==> src/rtl/vec_reader.sv <==
// Read-side sequencer for the dotProduct vector memory: issues one vector's worth of
// reads, hides the 1-cycle read latency in a 2-entry FIFO and streams elements out.
module vec_reader #(
    parameter int DATA_WIDTH  = 8,
    parameter int VETOR_WIDTH = 4,
    parameter int ADDR_WIDTH  = $clog2(VETOR_WIDTH * DATA_WIDTH)
) (
    input  logic                  clk,
    input  logic                  rst_n,
    input  logic                  start,
    input  logic [ADDR_WIDTH-1:0] base_addr,
    output logic                  busy,
    output logic                  done,
    output logic                  mem_rd_en,
    output logic [ADDR_WIDTH-1:0] mem_rd_addr,
    input  logic [DATA_WIDTH-1:0] mem_data_out,
    output logic                  m_valid,
    output logic [DATA_WIDTH-1:0] m_data,
    output logic                  m_last,
    input  logic                  m_ready
);

    localparam int CNT_W = $clog2(VETOR_WIDTH) + 1;
    localparam logic [CNT_W-1:0] VEC_LEN  = CNT_W'(VETOR_WIDTH);
    localparam logic [CNT_W-1:0] LAST_IDX = CNT_W'(VETOR_WIDTH - 1);

    typedef enum logic [1:0] {
        IDLE  = 2'd0,
        RUN   = 2'd1,
        DRAIN = 2'd2
    } state_t;

    state_t                state_r;
    state_t                state_s;
    logic [ADDR_WIDTH-1:0] base_r;
    logic [CNT_W-1:0]      issued_r;
    logic [CNT_W-1:0]      popped_r;
    logic                  inflight_r;
    logic [DATA_WIDTH-1:0] fifo0_r;
    logic [DATA_WIDTH-1:0] fifo1_r;
    logic                  wr_ptr_r;
    logic                  rd_ptr_r;
    logic [1:0]            fifo_count_r;
    logic                  busy_r;
    logic                  done_r;

    logic                  valid_s;
    logic                  pop_s;
    logic                  push_s;
    logic                  issue_s;
    logic                  accept_s;
    logic                  finish_s;
    logic [2:0]            occ_s;
    logic [CNT_W-1:0]      issued_next_s;
    logic [CNT_W-1:0]      popped_next_s;
    logic [DATA_WIDTH-1:0] head_s;

    // Handshake, read-issue throttle and counter look-ahead.
    // occ_s counts FIFO entries plus the read in flight, so every issued read owns a slot.
    always_comb begin
        valid_s       = (fifo_count_r != 2'd0);
        pop_s         = valid_s && m_ready;
        push_s        = inflight_r;
        occ_s         = {1'b0, fifo_count_r} + {2'b00, inflight_r} - {2'b00, pop_s};
        issue_s       = (state_r == RUN) && (issued_r < VEC_LEN) && (occ_s < 3'd2);
        issued_next_s = issued_r + CNT_W'(issue_s);
        popped_next_s = popped_r + CNT_W'(pop_s);
        if (rd_ptr_r) begin
            head_s = fifo1_r;
        end else begin
            head_s = fifo0_r;
        end
    end

    // Next-state logic; done is raised on the edge of the final handshake.
    always_comb begin
        state_s  = state_r;
        accept_s = 1'b0;
        finish_s = 1'b0;
        case (state_r)
            IDLE: begin
                if (start) begin
                    accept_s = 1'b1;
                    state_s  = RUN;
                end else begin
                    state_s  = IDLE;
                end
            end
            RUN: begin
                if (issued_next_s == VEC_LEN) begin
                    state_s = DRAIN;
                end else begin
                    state_s = RUN;
                end
            end
            DRAIN: begin
                if (popped_next_s == VEC_LEN) begin
                    finish_s = 1'b1;
                    state_s  = IDLE;
                end else begin
                    state_s  = DRAIN;
                end
            end
            default: begin
                state_s = IDLE;
            end
        endcase
    end

    // State, status and vector bookkeeping registers.
    always_ff @(posedge clk or negedge rst_n) begin
        if (!rst_n) begin
            state_r    <= IDLE;
            base_r     <= '0;
            issued_r   <= '0;
            popped_r   <= '0;
            inflight_r <= 1'b0;
            busy_r     <= 1'b0;
            done_r     <= 1'b0;
        end else begin
            state_r    <= state_s;
            inflight_r <= issue_s;
            done_r     <= finish_s;
            if (accept_s) begin
                base_r   <= base_addr;
                issued_r <= '0;
                popped_r <= '0;
                busy_r   <= 1'b1;
            end else begin
                issued_r <= issued_next_s;
                popped_r <= popped_next_s;
                if (finish_s) begin
                    busy_r <= 1'b0;
                end
            end
        end
    end

    // Two-entry FIFO capturing read data the cycle after each issued read.
    always_ff @(posedge clk or negedge rst_n) begin
        if (!rst_n) begin
            fifo0_r      <= '0;
            fifo1_r      <= '0;
            wr_ptr_r     <= 1'b0;
            rd_ptr_r     <= 1'b0;
            fifo_count_r <= 2'd0;
        end else begin
            if (push_s) begin
                if (wr_ptr_r) begin
                    fifo1_r <= mem_data_out;
                end else begin
                    fifo0_r <= mem_data_out;
                end
                wr_ptr_r <= ~wr_ptr_r;
            end
            if (pop_s) begin
                rd_ptr_r <= ~rd_ptr_r;
            end
            fifo_count_r <= fifo_count_r + {1'b0, push_s} - {1'b0, pop_s};
        end
    end

    assign busy        = busy_r;
    assign done        = done_r;
    assign mem_rd_en   = issue_s;
    assign mem_rd_addr = base_r + ADDR_WIDTH'(issued_r);
    assign m_valid     = valid_s;
    assign m_data      = valid_s ? head_s : '0;
    assign m_last      = valid_s && (popped_r == LAST_IDX);

endmodule

==> config.mk <==
export PLATFORM = ihp-sg13g2
export DESIGN_NAME = vec_reader
export DESIGN_NICKNAME = d
export VERILOG_FILES = /design/src/rtl/vec_reader.sv
export SDC_FILE = /design/constraint.sdc
export NUM_CORES = 1
export LEC_CHECK = 0
export BUFFER_PORTS_ARGS = -buffer_cell sg13g2_buf_2
export CORE_MARGIN = 17
export CORE_UTILIZATION = 49
export CTS_CLUSTER_DIAMETER = 100
export DETAILED_ROUTE_END_ITERATION = 7
export PLACE_DENSITY = 0.83
export SLEW_MARGIN = 15
export SYNTH_ARGS = -nofsm -noshare
export SYNTH_HDL_FRONTEND = slang
export SYNTH_SLANG_ARGS = --single-unit
export TNS_END_PERCENT = 1
==> constraint.sdc <==
create_clock -name clk -period 1 [get_ports clk]
set_clock_uncertainty 0.2 [all_clocks]
set_input_delay 0.1 -clock clk [delete_from_list [all_inputs] [get_ports clk]]
set_output_delay 0.1 -clock clk [all_outputs]
set_load 0.05 [all_outputs]
==> impl_metrics.env, run 1 <==
export IMPL_drt_total_wl_um=5880
export IMPL_utilization_pct=72.7
export IMPL_ys_types=23
export IMPL_p_int_uw=5000
export IMPL_grt_max_degree=9
export IMPL_p_sw_share_pct=33.2
export IMPL_grt_use_total_pct=6.79
export IMPL_synth_common_cells="dfrbpq_1, mux2_1, a21oi_1"
export IMPL_synth_top_area_cell="dfrbpq_1"
export IMPL_worstPathMaxFanout=3
export IMPL_r2r_end="issued_r[1]$_DFF_PN0_"
export IMPL_worstSetupPathType="reg -> out"
export IMPL_area_growth_pct=40.4
export IMPL_seqPwrFrac_pct=42.4
export IMPL_reg2reg_from="state_r[1]$_DFF_PN0_"
export IMPL_htreeDepth=3
export IMPL_whs_ns=-0.00443
export IMPL_drive_above_1_share_pct=32.0
export IMPL_via_per_inst=5.33
export IMPL_floorplan_initialDensity_pct=51.8
export IMPL_avgSynthCellArea_um2=19.4
export IMPL_power_density_mw_per_mm2=1720
export IMPL_synth_most_common_cell="dfrbpq_1"
export IMPL_synth_seq_area_share_pct=56.9
export IMPL_synth_cells=160
export IMPL_gp_congestion=0.503
export IMPL_violations="negative hold slack, negative setup slack"
export IMPL_power_frac_clock_pct=9.1
export IMPL_tightest_slew_ns=0.235
export IMPL_cts_inserted_buffers=9
export IMPL_drv_fanout=0
export IMPL_hold_end="fifo_count_r[1]$_DFF_PN0_"
export IMPL_grt_overflow=0
export IMPL_drc_errors=0
export IMPL_synth_yosys_warnings=1
export IMPL_p_switching_uw=2480
export IMPL_die_y_um=114
export IMPL_cp_required_ns=0.70
export IMPL_rsz0062_at_grt="true"
export IMPL_worstPathArrival_ns=1.13
export IMPL_grt_pass1_vias=1467
export IMPL_synth_flop_cell="dfrbpq_1"
export IMPL_hold_start="m_ready"
export IMPL_rows=20
export IMPL_static_leakage_power_uw=0.141
export IMPL_fin_crit_sh_pct=143
export IMPL_period_needed_ns=1.43
export IMPL_cts_tree="done"
export IMPL_postRouteAntennaNets=0
export IMPL_die_area_mm2=0.0129
export IMPL_first_pass_iters=4
export IMPL_total_power_uw=7480
export IMPL_syn_num_nets=177
export IMPL_layout_nets=274
export IMPL_io_pins=35
export IMPL_antenna_found_initial=0
export IMPL_diodes=0
export IMPL_cts_root_buf="buf_4"
export IMPL_grt_first_pass_wirelength_um=9300
export IMPL_dp_slack_ns=-0.233
export IMPL_clock_sinks=36
export IMPL_wl_per_cell_um=22.7
export IMPL_portBuffers=34
export IMPL_startpoint_type="flop"
export IMPL_cts_max_path_buffers=2
export IMPL_synth_top_area_share_pct=56.9
export IMPL_clk_pin_slew_worst_paths_ns=0.04
export IMPL_slew_headroom_pct=90.6
export IMPL_clk_latency_ns=0.23
export IMPL_coreArea_mm2=0.00599
export IMPL_setup_tns_ns=-4.01
export IMPL_hold_viol_final=1
export IMPL_die_x_um=114
export IMPL_ys_ff_latch=36
export IMPL_fillers=245
export IMPL_drv_slew=0
export IMPL_ir_drop_uv=10800
export IMPL_initialDrtViolationCount=83
export IMPL_max_cap_viol_count=0
export IMPL_fin_ws_ns=-0.426
export IMPL_hold_depth=4
export IMPL_pwr_share_comb_pct=48.6
export IMPL_finalSetupViolCount=25
export IMPL_status="finished with violations"
export IMPL_post_synth_instance_area_mm2=0.00310
export IMPL_dp_final_hpwl_um=4340
export IMPL_taps=0
export IMPL_cts_hold_buf=14
export IMPL_vias=1380
export IMPL_min_path_type="in -> reg"
export IMPL_fmax_ghz=0.702
export IMPL_critPathCaptureType="output port"
export IMPL_reg2reg_slack_ns=-0.09
export IMPL_ff2ff_path_depth=5
export IMPL_synth_area_leaders="dfrbpq_1, mux2_1, a21oi_1"
cell usage in the layout, fill, tap and decap left out, types with 5 or more instances in the layout:
cell type      count
buf_1             24
xor2_1             6
a21oi_1           11
dfrbpq_2           7
buf_4             17
nor2_1             7
nor3_1             5
buf_8             11
xnor2_1            7
inv_1             16
buf_2             33
dfrbpq_1          29
dlygate4sd3_1     14
mux2_1            20
nand2b_1          10
nand2_1           12
a21oi_2            5
o21ai_1            9
layer usage:
metal	track usage (%)	up-vias	wire, um
Metal3	9.62	31	2270
Metal1	-	767	-
Metal4	0	0	153
Metal2	18.6	582	3450
Metal5	0	-	0
critical path, cell delays in order, from the launching register on:
cell and delay, ns:
dfrbpq_2 0.19, nand2_2 0.07, o21ai_1 0.09, buf_2 0.11
a21oi_2 0.07, nor3_2 0.09, xor2_1 0.15, buf_8 0.12
timing repair:
item                                    CTS  global route
endpoints found under the hold margin    28             1
pin swaps                                 5             2
resized for setup                        29            13
setup buffers                             1             0
endpoints found under the setup margin   42            47
power by group through the flow:
| stage | sequential, uW | clock (uW) | combinational, uW |
|---|---|---|---|
| 4_1_cts | 3160 | 688 | 3560 |
| 5_1_grt | 3220 | 757 | 3890 |
| 2_1_floorplan | 3110 | 0 | 2050 |
| 6_report | 3170 | 678 | 3630 |
| 3_5_place_dp | 3160 | 0 | 3060 |
| 3_3_place_gp | 3120 | 0 | 2990 |
kinds of logic after synthesis:
family	Yosys count	synth area share [%]
buffers and inverters	16	3.57
flip-flops	36	56.9
XOR/XNOR	13	6.09
AO/OA/AOI/OAI	26	7.90
AND/OR/NAND/NOR	49	13.9
multiplexers	20	11.7
stage by stage:
step,area (um2),cells,hold slack (ns)
after floorplan,3110,160,-0.00443
after global placement,3760,231,0.0608
after detailed placement,3760,231,0.0620
after CTS,4310,259,-0.00797
after global routing,4350,259,-0.00914
final,4350,259,-0.00443
worst max path at each step:
stage / from / end / slack [ns] / depth (start not counted)
after global routing: base_r[0]$_DFFE_PN0P_ / mem_rd_addr[4] / -0.55 / 7
after CTS: base_r[0]$_DFFE_PN0P_ / mem_rd_addr[4] / -0.43 / 7
final: base_r[0]$_DFFE_PN0P_ / mem_rd_addr[4] / -0.43 / 7
after global placement: base_r[0]$_DFFE_PN0P_ / mem_rd_addr[4] / -0.18 / 6
after floorplan: base_r[0]$_DFFE_PN0P_ / mem_rd_addr[4] / -0.30 / 5
after detailed placement: issued_r[0]$_DFF_PN0_ / mem_rd_addr[4] / -0.23 / 6
registers in the layout, indices dropped and copies added (netlist names):
signal,flops
inflight_r,1
base_r,5
popped_r,3
fifo1_r,8
busy,1
issued_r,3
state_r,2
fifo_count_r,2
wr_ptr_r,1
rd_ptr_r,1
done,1
fifo0_r,8
cell type report:
class	count	area, um2	share of cell area, %
timing repair buffer	90	1080	24.8
clock buffer	9	131	3.00
inverter	12	65.3	1.50
multi-input combinational	108	1280	29.4
sequential	36	1780	40.8
clock inverter	4	21.8	0.500
Note: power is estimated with default switching activity, not from simulation.
==> run 2, diff against run 1 <==
--- a/config.mk
+++ b/config.mk
@@ -7,11 +7,11 @@
 export LEC_CHECK = 0
 export BUFFER_PORTS_ARGS = -buffer_cell sg13g2_buf_2
 export CORE_MARGIN = 17
-export CORE_UTILIZATION = 49
+export CORE_UTILIZATION = 55
 export CTS_CLUSTER_DIAMETER = 100
 export DETAILED_ROUTE_END_ITERATION = 7
-export PLACE_DENSITY = 0.83
-export SLEW_MARGIN = 15
+export PLACE_DENSITY = 0.88
+export SLEW_MARGIN = 20
 export SYNTH_ARGS = -nofsm -noshare
 export SYNTH_HDL_FRONTEND = slang
 export SYNTH_SLANG_ARGS = --single-unit
==> constraint.sdc (replaced) <==
create_clock -name clk -period 1.37 [get_ports clk]
set_clock_uncertainty 0.2 [all_clocks]
set_input_delay 0.137 -clock clk [delete_from_list [all_inputs] [get_ports clk]]
set_output_delay 0.137 -clock clk [all_outputs]
set_load 0.05 [all_outputs]
==> impl_metrics.env, run 2 (synthesis results as in run 1) <==
export IMPL_period_needed_ns=1.48
export IMPL_die_x_um=109
export IMPL_layout_nets=257
export IMPL_hold_end="popped_r[1]$_DFF_PN0_"
export IMPL_cts_max_path_buffers=2
export IMPL_portBuffers=34
export IMPL_reg2reg_slack_ns=0.20
export IMPL_fin_ws_ns=-0.113
export IMPL_status="finished with violations"
export IMPL_drive_above_1_share_pct=26.4
export IMPL_min_path_type="in -> reg"
export IMPL_grt_overflow=0
export IMPL_clock_sinks=36
export IMPL_drt_total_wl_um=5570
export IMPL_rows=19
export IMPL_cp_required_ns=1.03
export IMPL_metal4_length_um=147
export IMPL_final_cell_mix="buf_2, dfrbpq_1, mux2_1, buf_1, inv_1"
export IMPL_hold_viol_final=0
export IMPL_grt_first_pass_wirelength_um=9220
export IMPL_via_per_inst=5.74
export IMPL_cts_tree="done"
export IMPL_cts_inserted_buffers=9
export IMPL_cts_root_buf="buf_4"
export IMPL_worstPathMaxFanout=4
export IMPL_fillers=220
export IMPL_grt_use_total_pct=6.92
export IMPL_max_cap_viol_count=0
export IMPL_postRouteAntennaNets=0
export IMPL_worstPathArrival_ns=1.15
export IMPL_die_y_um=109
export IMPL_fmax_ghz=0.674
export IMPL_die_area_mm2=0.0119
export IMPL_hold_depth=4
export IMPL_setup_tns_ns=-0.291
export IMPL_static_leakage_power_uw=0.114
export IMPL_rsz0062_at_grt="true"
export IMPL_worstSetupPathType="reg -> out"
export IMPL_antenna_found_initial=0
export IMPL_violations="negative setup slack"
export IMPL_power_density_mw_per_mm2=1250
export IMPL_ir_drop_uv=7340
export IMPL_ff2ff_path_depth=6
export IMPL_startpoint_type="flop"
export IMPL_floorplan_initialDensity_pct=58.0
export IMPL_reg2reg_from="issued_r[0]$_DFF_PN0_"
export IMPL_dp_final_hpwl_um=3910
export IMPL_final_common_cell="buf_2"
export IMPL_io_pins=35
export IMPL_finalInstanceArea_mm2=0.00403
export IMPL_metal3_length_um=2200
export IMPL_tightest_slew_ns=0.228
export IMPL_utilization_pct=75.3
export IMPL_area_growth_pct=29.8
export IMPL_whs_ns=0.0116
export IMPL_diodes=0
export IMPL_clk_latency_ns=0.21
export IMPL_vias=1389
export IMPL_r2r_end="state_r[1]$_DFF_PN0_"
export IMPL_grt_max_degree=9
export IMPL_first_pass_iters=4
export IMPL_htreeDepth=3
export IMPL_postPlaceCellArea_mm2=0.00349
export IMPL_clk_pin_slew_worst_paths_ns=0.04
export IMPL_coreArea_mm2=0.00534
export IMPL_gp_congestion=0.501
export IMPL_fin_crit_sh_pct=108
export IMPL_taps=0
export IMPL_finalSetupViolCount=4
export IMPL_critPathCaptureType="output port"
export IMPL_wl_metal2_um=3220
export IMPL_slew_headroom_pct=90.9
export IMPL_initialDrtViolationCount=134
export IMPL_drv_slew=0
export IMPL_drv_fanout=0
export IMPL_drc_errors=0
export IMPL_wl_per_cell_um=23.0
export IMPL_top_regs="fifo0_r x8, fifo1_r x8, base_r x5"
export IMPL_grt_pass1_vias=1435
export IMPL_hold_start="m_ready"
export IMPL_dp_slack_ns=-0.00376
## run 2: changes by cell type in the layout (fill, tap and decap cells not counted), sizes merged
cell         before  now
buf              85   67
dlygate4sd3      14   15
## run 2: per-layer routing
layer / vias up / part of all wire [%] / GRT usage, %
Metal1: 727 / - / -
Metal2: 633 / 58 / 18.8
Metal3: 29 / 40 / 10.0
Metal4: 0 / 2.6 / 0
Metal5: - / 0 / 0
## run 2: power breakdown
group / total, uW / internal [uW] / switching (uW)
logic: 2220 / 958 / 1260
registers: 2320 / 2100 / 226
clock network: 487 / 249 / 238
## run 2: repair_timing
item | 4_1_cts | 5_1_grt
hold buffers | 15 | 0
cloned | 0 | 0
pin swaps | 5 | 5
hold endpoints to repair | 25 | 0
resized for setup | 11 | 8
setup buffers | 6 | 2
endpoints found under the setup margin | 3 | 8
## run 2: through the flow
stage          instances  power (uW)
2_1_floorplan        160        3750
3_3_place_gp         206        4200
3_5_place_dp         206        4270
4_1_cts              240        4930
5_1_grt              242        5310
6_report             242        5030
## run 2: layout make-up
| type | count | area, um2 | area share [%] |
|---|---|---|---|
| sequential | 36 | 1770 | 44.1 |
| clock buffer | 9 | 131 | 3.24 |
| inverter | 12 | 65.3 | 1.62 |
| clock inverter | 4 | 21.8 | 0.541 |
| timing repair buffer | 73 | 787 | 19.6 |
| multi-input combinational | 108 | 1250 | 31.0 |
## run 2: critical path, stage by stage (launching register included)
cell      delay (ns)
dfrbpq_2        0.20
nor2_1          0.08
o21ai_1         0.09
buf_2           0.10
nor2_1          0.12
nor2_2          0.08
xnor2_1         0.14
buf_8           0.13
## run 2: worst max path at each step
stage	from	to	cells past startpoint
after floorplan	base_r[0]$_DFFE_PN0P_	mem_rd_addr[4]	5
after global placement	base_r[0]$_DFFE_PN0P_	mem_rd_addr[4]	6
after detailed placement	base_r[0]$_DFFE_PN0P_	mem_rd_addr[4]	6
after CTS	issued_r[0]$_DFF_PN0_	mem_rd_addr[4]	7
after global routing	issued_r[1]$_DFF_PN0_	mem_rd_addr[3]	7
final	issued_r[1]$_DFF_PN0_	mem_rd_addr[3]	7
==> run 3, diff against run 2 <==
--- a/config.mk
+++ b/config.mk
@@ -5,6 +5,7 @@
 export SDC_FILE = /design/constraint.sdc
 export NUM_CORES = 1
 export LEC_CHECK = 0
+export ABC_AREA = 1
 export BUFFER_PORTS_ARGS = -buffer_cell sg13g2_buf_2
 export CORE_MARGIN = 17
 export CORE_UTILIZATION = 55
==> impl_metrics.env, run 3 <==
export IMPL_wl_per_cell_um=21.8
export IMPL_worstPathMaxFanout=2
export IMPL_whs_ns=0.00670
export IMPL_fin_ws_ns=-0.0678
export IMPL_avgSynthCellArea_um2=16.7
export IMPL_rsz0062_at_grt="true"
export IMPL_cts_max_path_buffers=2
export IMPL_rows=19
export IMPL_cts_tree="done"
export IMPL_drive_above_1_share_pct=26.5
export IMPL_synth_most_common_cell="dfrbpq_1"
export IMPL_final_common_cell="dfrbpq_1"
export IMPL_first_pass_iters=4
export IMPL_grt_max_degree=9
export IMPL_critPathCaptureType="output port"
export IMPL_synth_yosys_warnings=1
export IMPL_path_common_cell="a21oi_2"
export IMPL_io_pins=35
export IMPL_post_synth_instance_area_mm2=0.00312
export IMPL_cp_required_ns=1.03
export IMPL_area_growth_pct=32.1
export IMPL_ff2ff_path_depth=9
export IMPL_hold_viol_final=0
export IMPL_floorplan_initialDensity_pct=57.9
export IMPL_hold_depth=4
export IMPL_worstSetupPathType="reg -> out"
export IMPL_clk_pin_slew_worst_paths_ns=0.04
export IMPL_synth_cells=186
export IMPL_cts_inserted_buffers=9
export IMPL_portBuffers=34
export IMPL_drv_slew=0
export IMPL_vias=1454
export IMPL_synth_common_cells="dfrbpq_1, inv_1, nand2_1"
export IMPL_ys_ff_latch=36
export IMPL_fmax_ghz=0.696
export IMPL_dp_final_hpwl_um=3860
export IMPL_layout_nets=283
export IMPL_drv_fanout=0
export IMPL_antenna_found_initial=0
export IMPL_tightest_slew_ns=0.275
export IMPL_utilization_pct=76.6
export IMPL_top_regs="fifo0_r x8, fifo1_r x8, base_r x5"
export IMPL_coreArea_mm2=0.00538
export IMPL_max_stage_delay_ns=0.20
export IMPL_die_x_um=109
export IMPL_synth_flop_cell="dfrbpq_1"
export IMPL_slew_headroom_pct=89.0
export IMPL_max_cap_viol_count=0
export IMPL_drt_total_wl_um=5850
export IMPL_fin_crit_sh_pct=105
export IMPL_clock_sinks=36
export IMPL_grt_pass1_vias=1459
export IMPL_grt_use_total_pct=7.24
export IMPL_drc_errors=0
export IMPL_gp_congestion=0.473
export IMPL_final_cell_mix="dfrbpq_1, inv_1, buf_2, nand2_1, o21ai_1"
export IMPL_finalSetupViolCount=4
export IMPL_setup_tns_ns=-0.202
export IMPL_grt_overflow=0
export IMPL_ys_types=23
export IMPL_synth_seq_area_share_pct=56.6
export IMPL_violations="negative setup slack"
export IMPL_worstPathArrival_ns=1.10
export IMPL_clk_latency_ns=0.22
export IMPL_htreeDepth=3
export IMPL_synth_area_leaders="dfrbpq_1, o21ai_1, nand2_1"
export IMPL_dp_cells=232
export IMPL_die_area_mm2=0.0119
export IMPL_cts_root_buf="buf_4"
export IMPL_syn_num_nets=203
export IMPL_initialDrtViolationCount=70
export IMPL_fin_cells=268
export IMPL_crit_slowest_cell="dfrbpq_2"
export IMPL_startpoint_type="flop"
export IMPL_period_needed_ns=1.44
export IMPL_die_y_um=109
export IMPL_postRouteAntennaNets=0
export IMPL_taps=0
export IMPL_status="finished with violations"
export IMPL_crit_chain="xor2_1, nor2b_2, a21oi_2, a21oi_2, nand2_2, xnor2_1, buf_8"
export IMPL_via_per_inst=5.43
export IMPL_synth_top_area_cell="dfrbpq_1"
export IMPL_diodes=0
export IMPL_min_path_type="in -> reg"
export IMPL_grt_first_pass_wirelength_um=9530
export IMPL_synth_top_area_share_pct=56.6
==> run 3: cell types whose count changed after synthesis, moves of 2 or more <==
cell,delta
inv_1,+16
o21ai_1,+16
mux2_1,-15
nand2_1,+14
nand2b_1,-9
nand3_1,+5
nor3_1,-5
a21oi_1,-3
nand2_2,+3
inv_2,+2
nand4_1,+2
nor3_2,+2
xnor2_1,+2
==> run 3: final timing paths <==
path                                          end  slack, ns                       from
min in group asynchronous   base_r[2]$_DFFE_PN0P_       0.33                      rst_n
max in group asynchronous  fifo1_r[4]$_DFFE_PN0P_       0.31                      rst_n
setup / recovery                   mem_rd_addr[4]      -0.07      base_r[1]$_DFFE_PN0P_
hold reg to reg                    done$_DFF_PN0_       0.08       state_r[0]$_DFF_PN0_
setup reg to reg             state_r[0]$_DFF_PN0_       0.02  fifo_count_r[0]$_DFF_PN0_
hold / removal               rd_ptr_r$_DFFE_PN0P_      0.007                    m_ready
==> run 3: layout make-up <==
type / count / area [um2]
clock buffers: 9 / 131
clock inverters: 4 / 21.8
fillers: 222 / 1260
inverters: 31 / 181
multi-input cells: 114 / 1160
flip-flops and latches: 36 / 1770
repair buffers: 74 / 856
==> run 3: per-layer routing <==
metal | wire length [um] | global-route usage [%] | vias up
Metal1 | - | - | 793
Metal2 | 3610 | 22.1 | 639
Metal3 | 2070 | 8.70 | 22
Metal4 | 171 | 0 | 0
Metal5 | 0 | 0 | -
==> run 3: cell families after synthesis <==
logic type,Yosys count,share of synthesized area [%]
flip-flops,36,56.6
AO/OA/AOI/OAI,39,11.7
XOR/XNOR,14,6.52
AND/OR/NAND/NOR,56,15.3
buffers and inverters,36,6.93
multiplexers,5,2.91
==> run 3: worst max-delay path: cells and delay by family, from the launching register on <==
| kind | cells | cell delay [ns] |
|---|---|---|
| flip-flops | 1 | 0.20 |
| buffers and inverters | 1 | 0.12 |
| XOR/XNOR | 2 | 0.24 |
| AND/OR/NAND/NOR | 2 | 0.20 |
| AO/OA/AOI/OAI | 2 | 0.13 |
==> run 3: through the flow <==
step,instance area [um2],setup slack (ns)
after CTS,4040,-0.0668
final,4120,-0.0678
after floorplan,3120,0.0118
after global placement,3520,0.112
after global routing,4120,-0.162
after detailed placement,3520,0.0639
==> run 3: repair_timing <==
item                                    in CTS  in global routing
endpoints found under the setup margin       7                 14
hold buffers                                15                  0
gates resized for setup                     15                 13
pin swaps                                    3                  3
setup buffers                                7                  2
hold endpoints to repair                    28                  0
Power of run 3 is left out: the tool's default activity adds up to more than one toggle a clock period on the data nets, which glitch-free logic cannot reach.
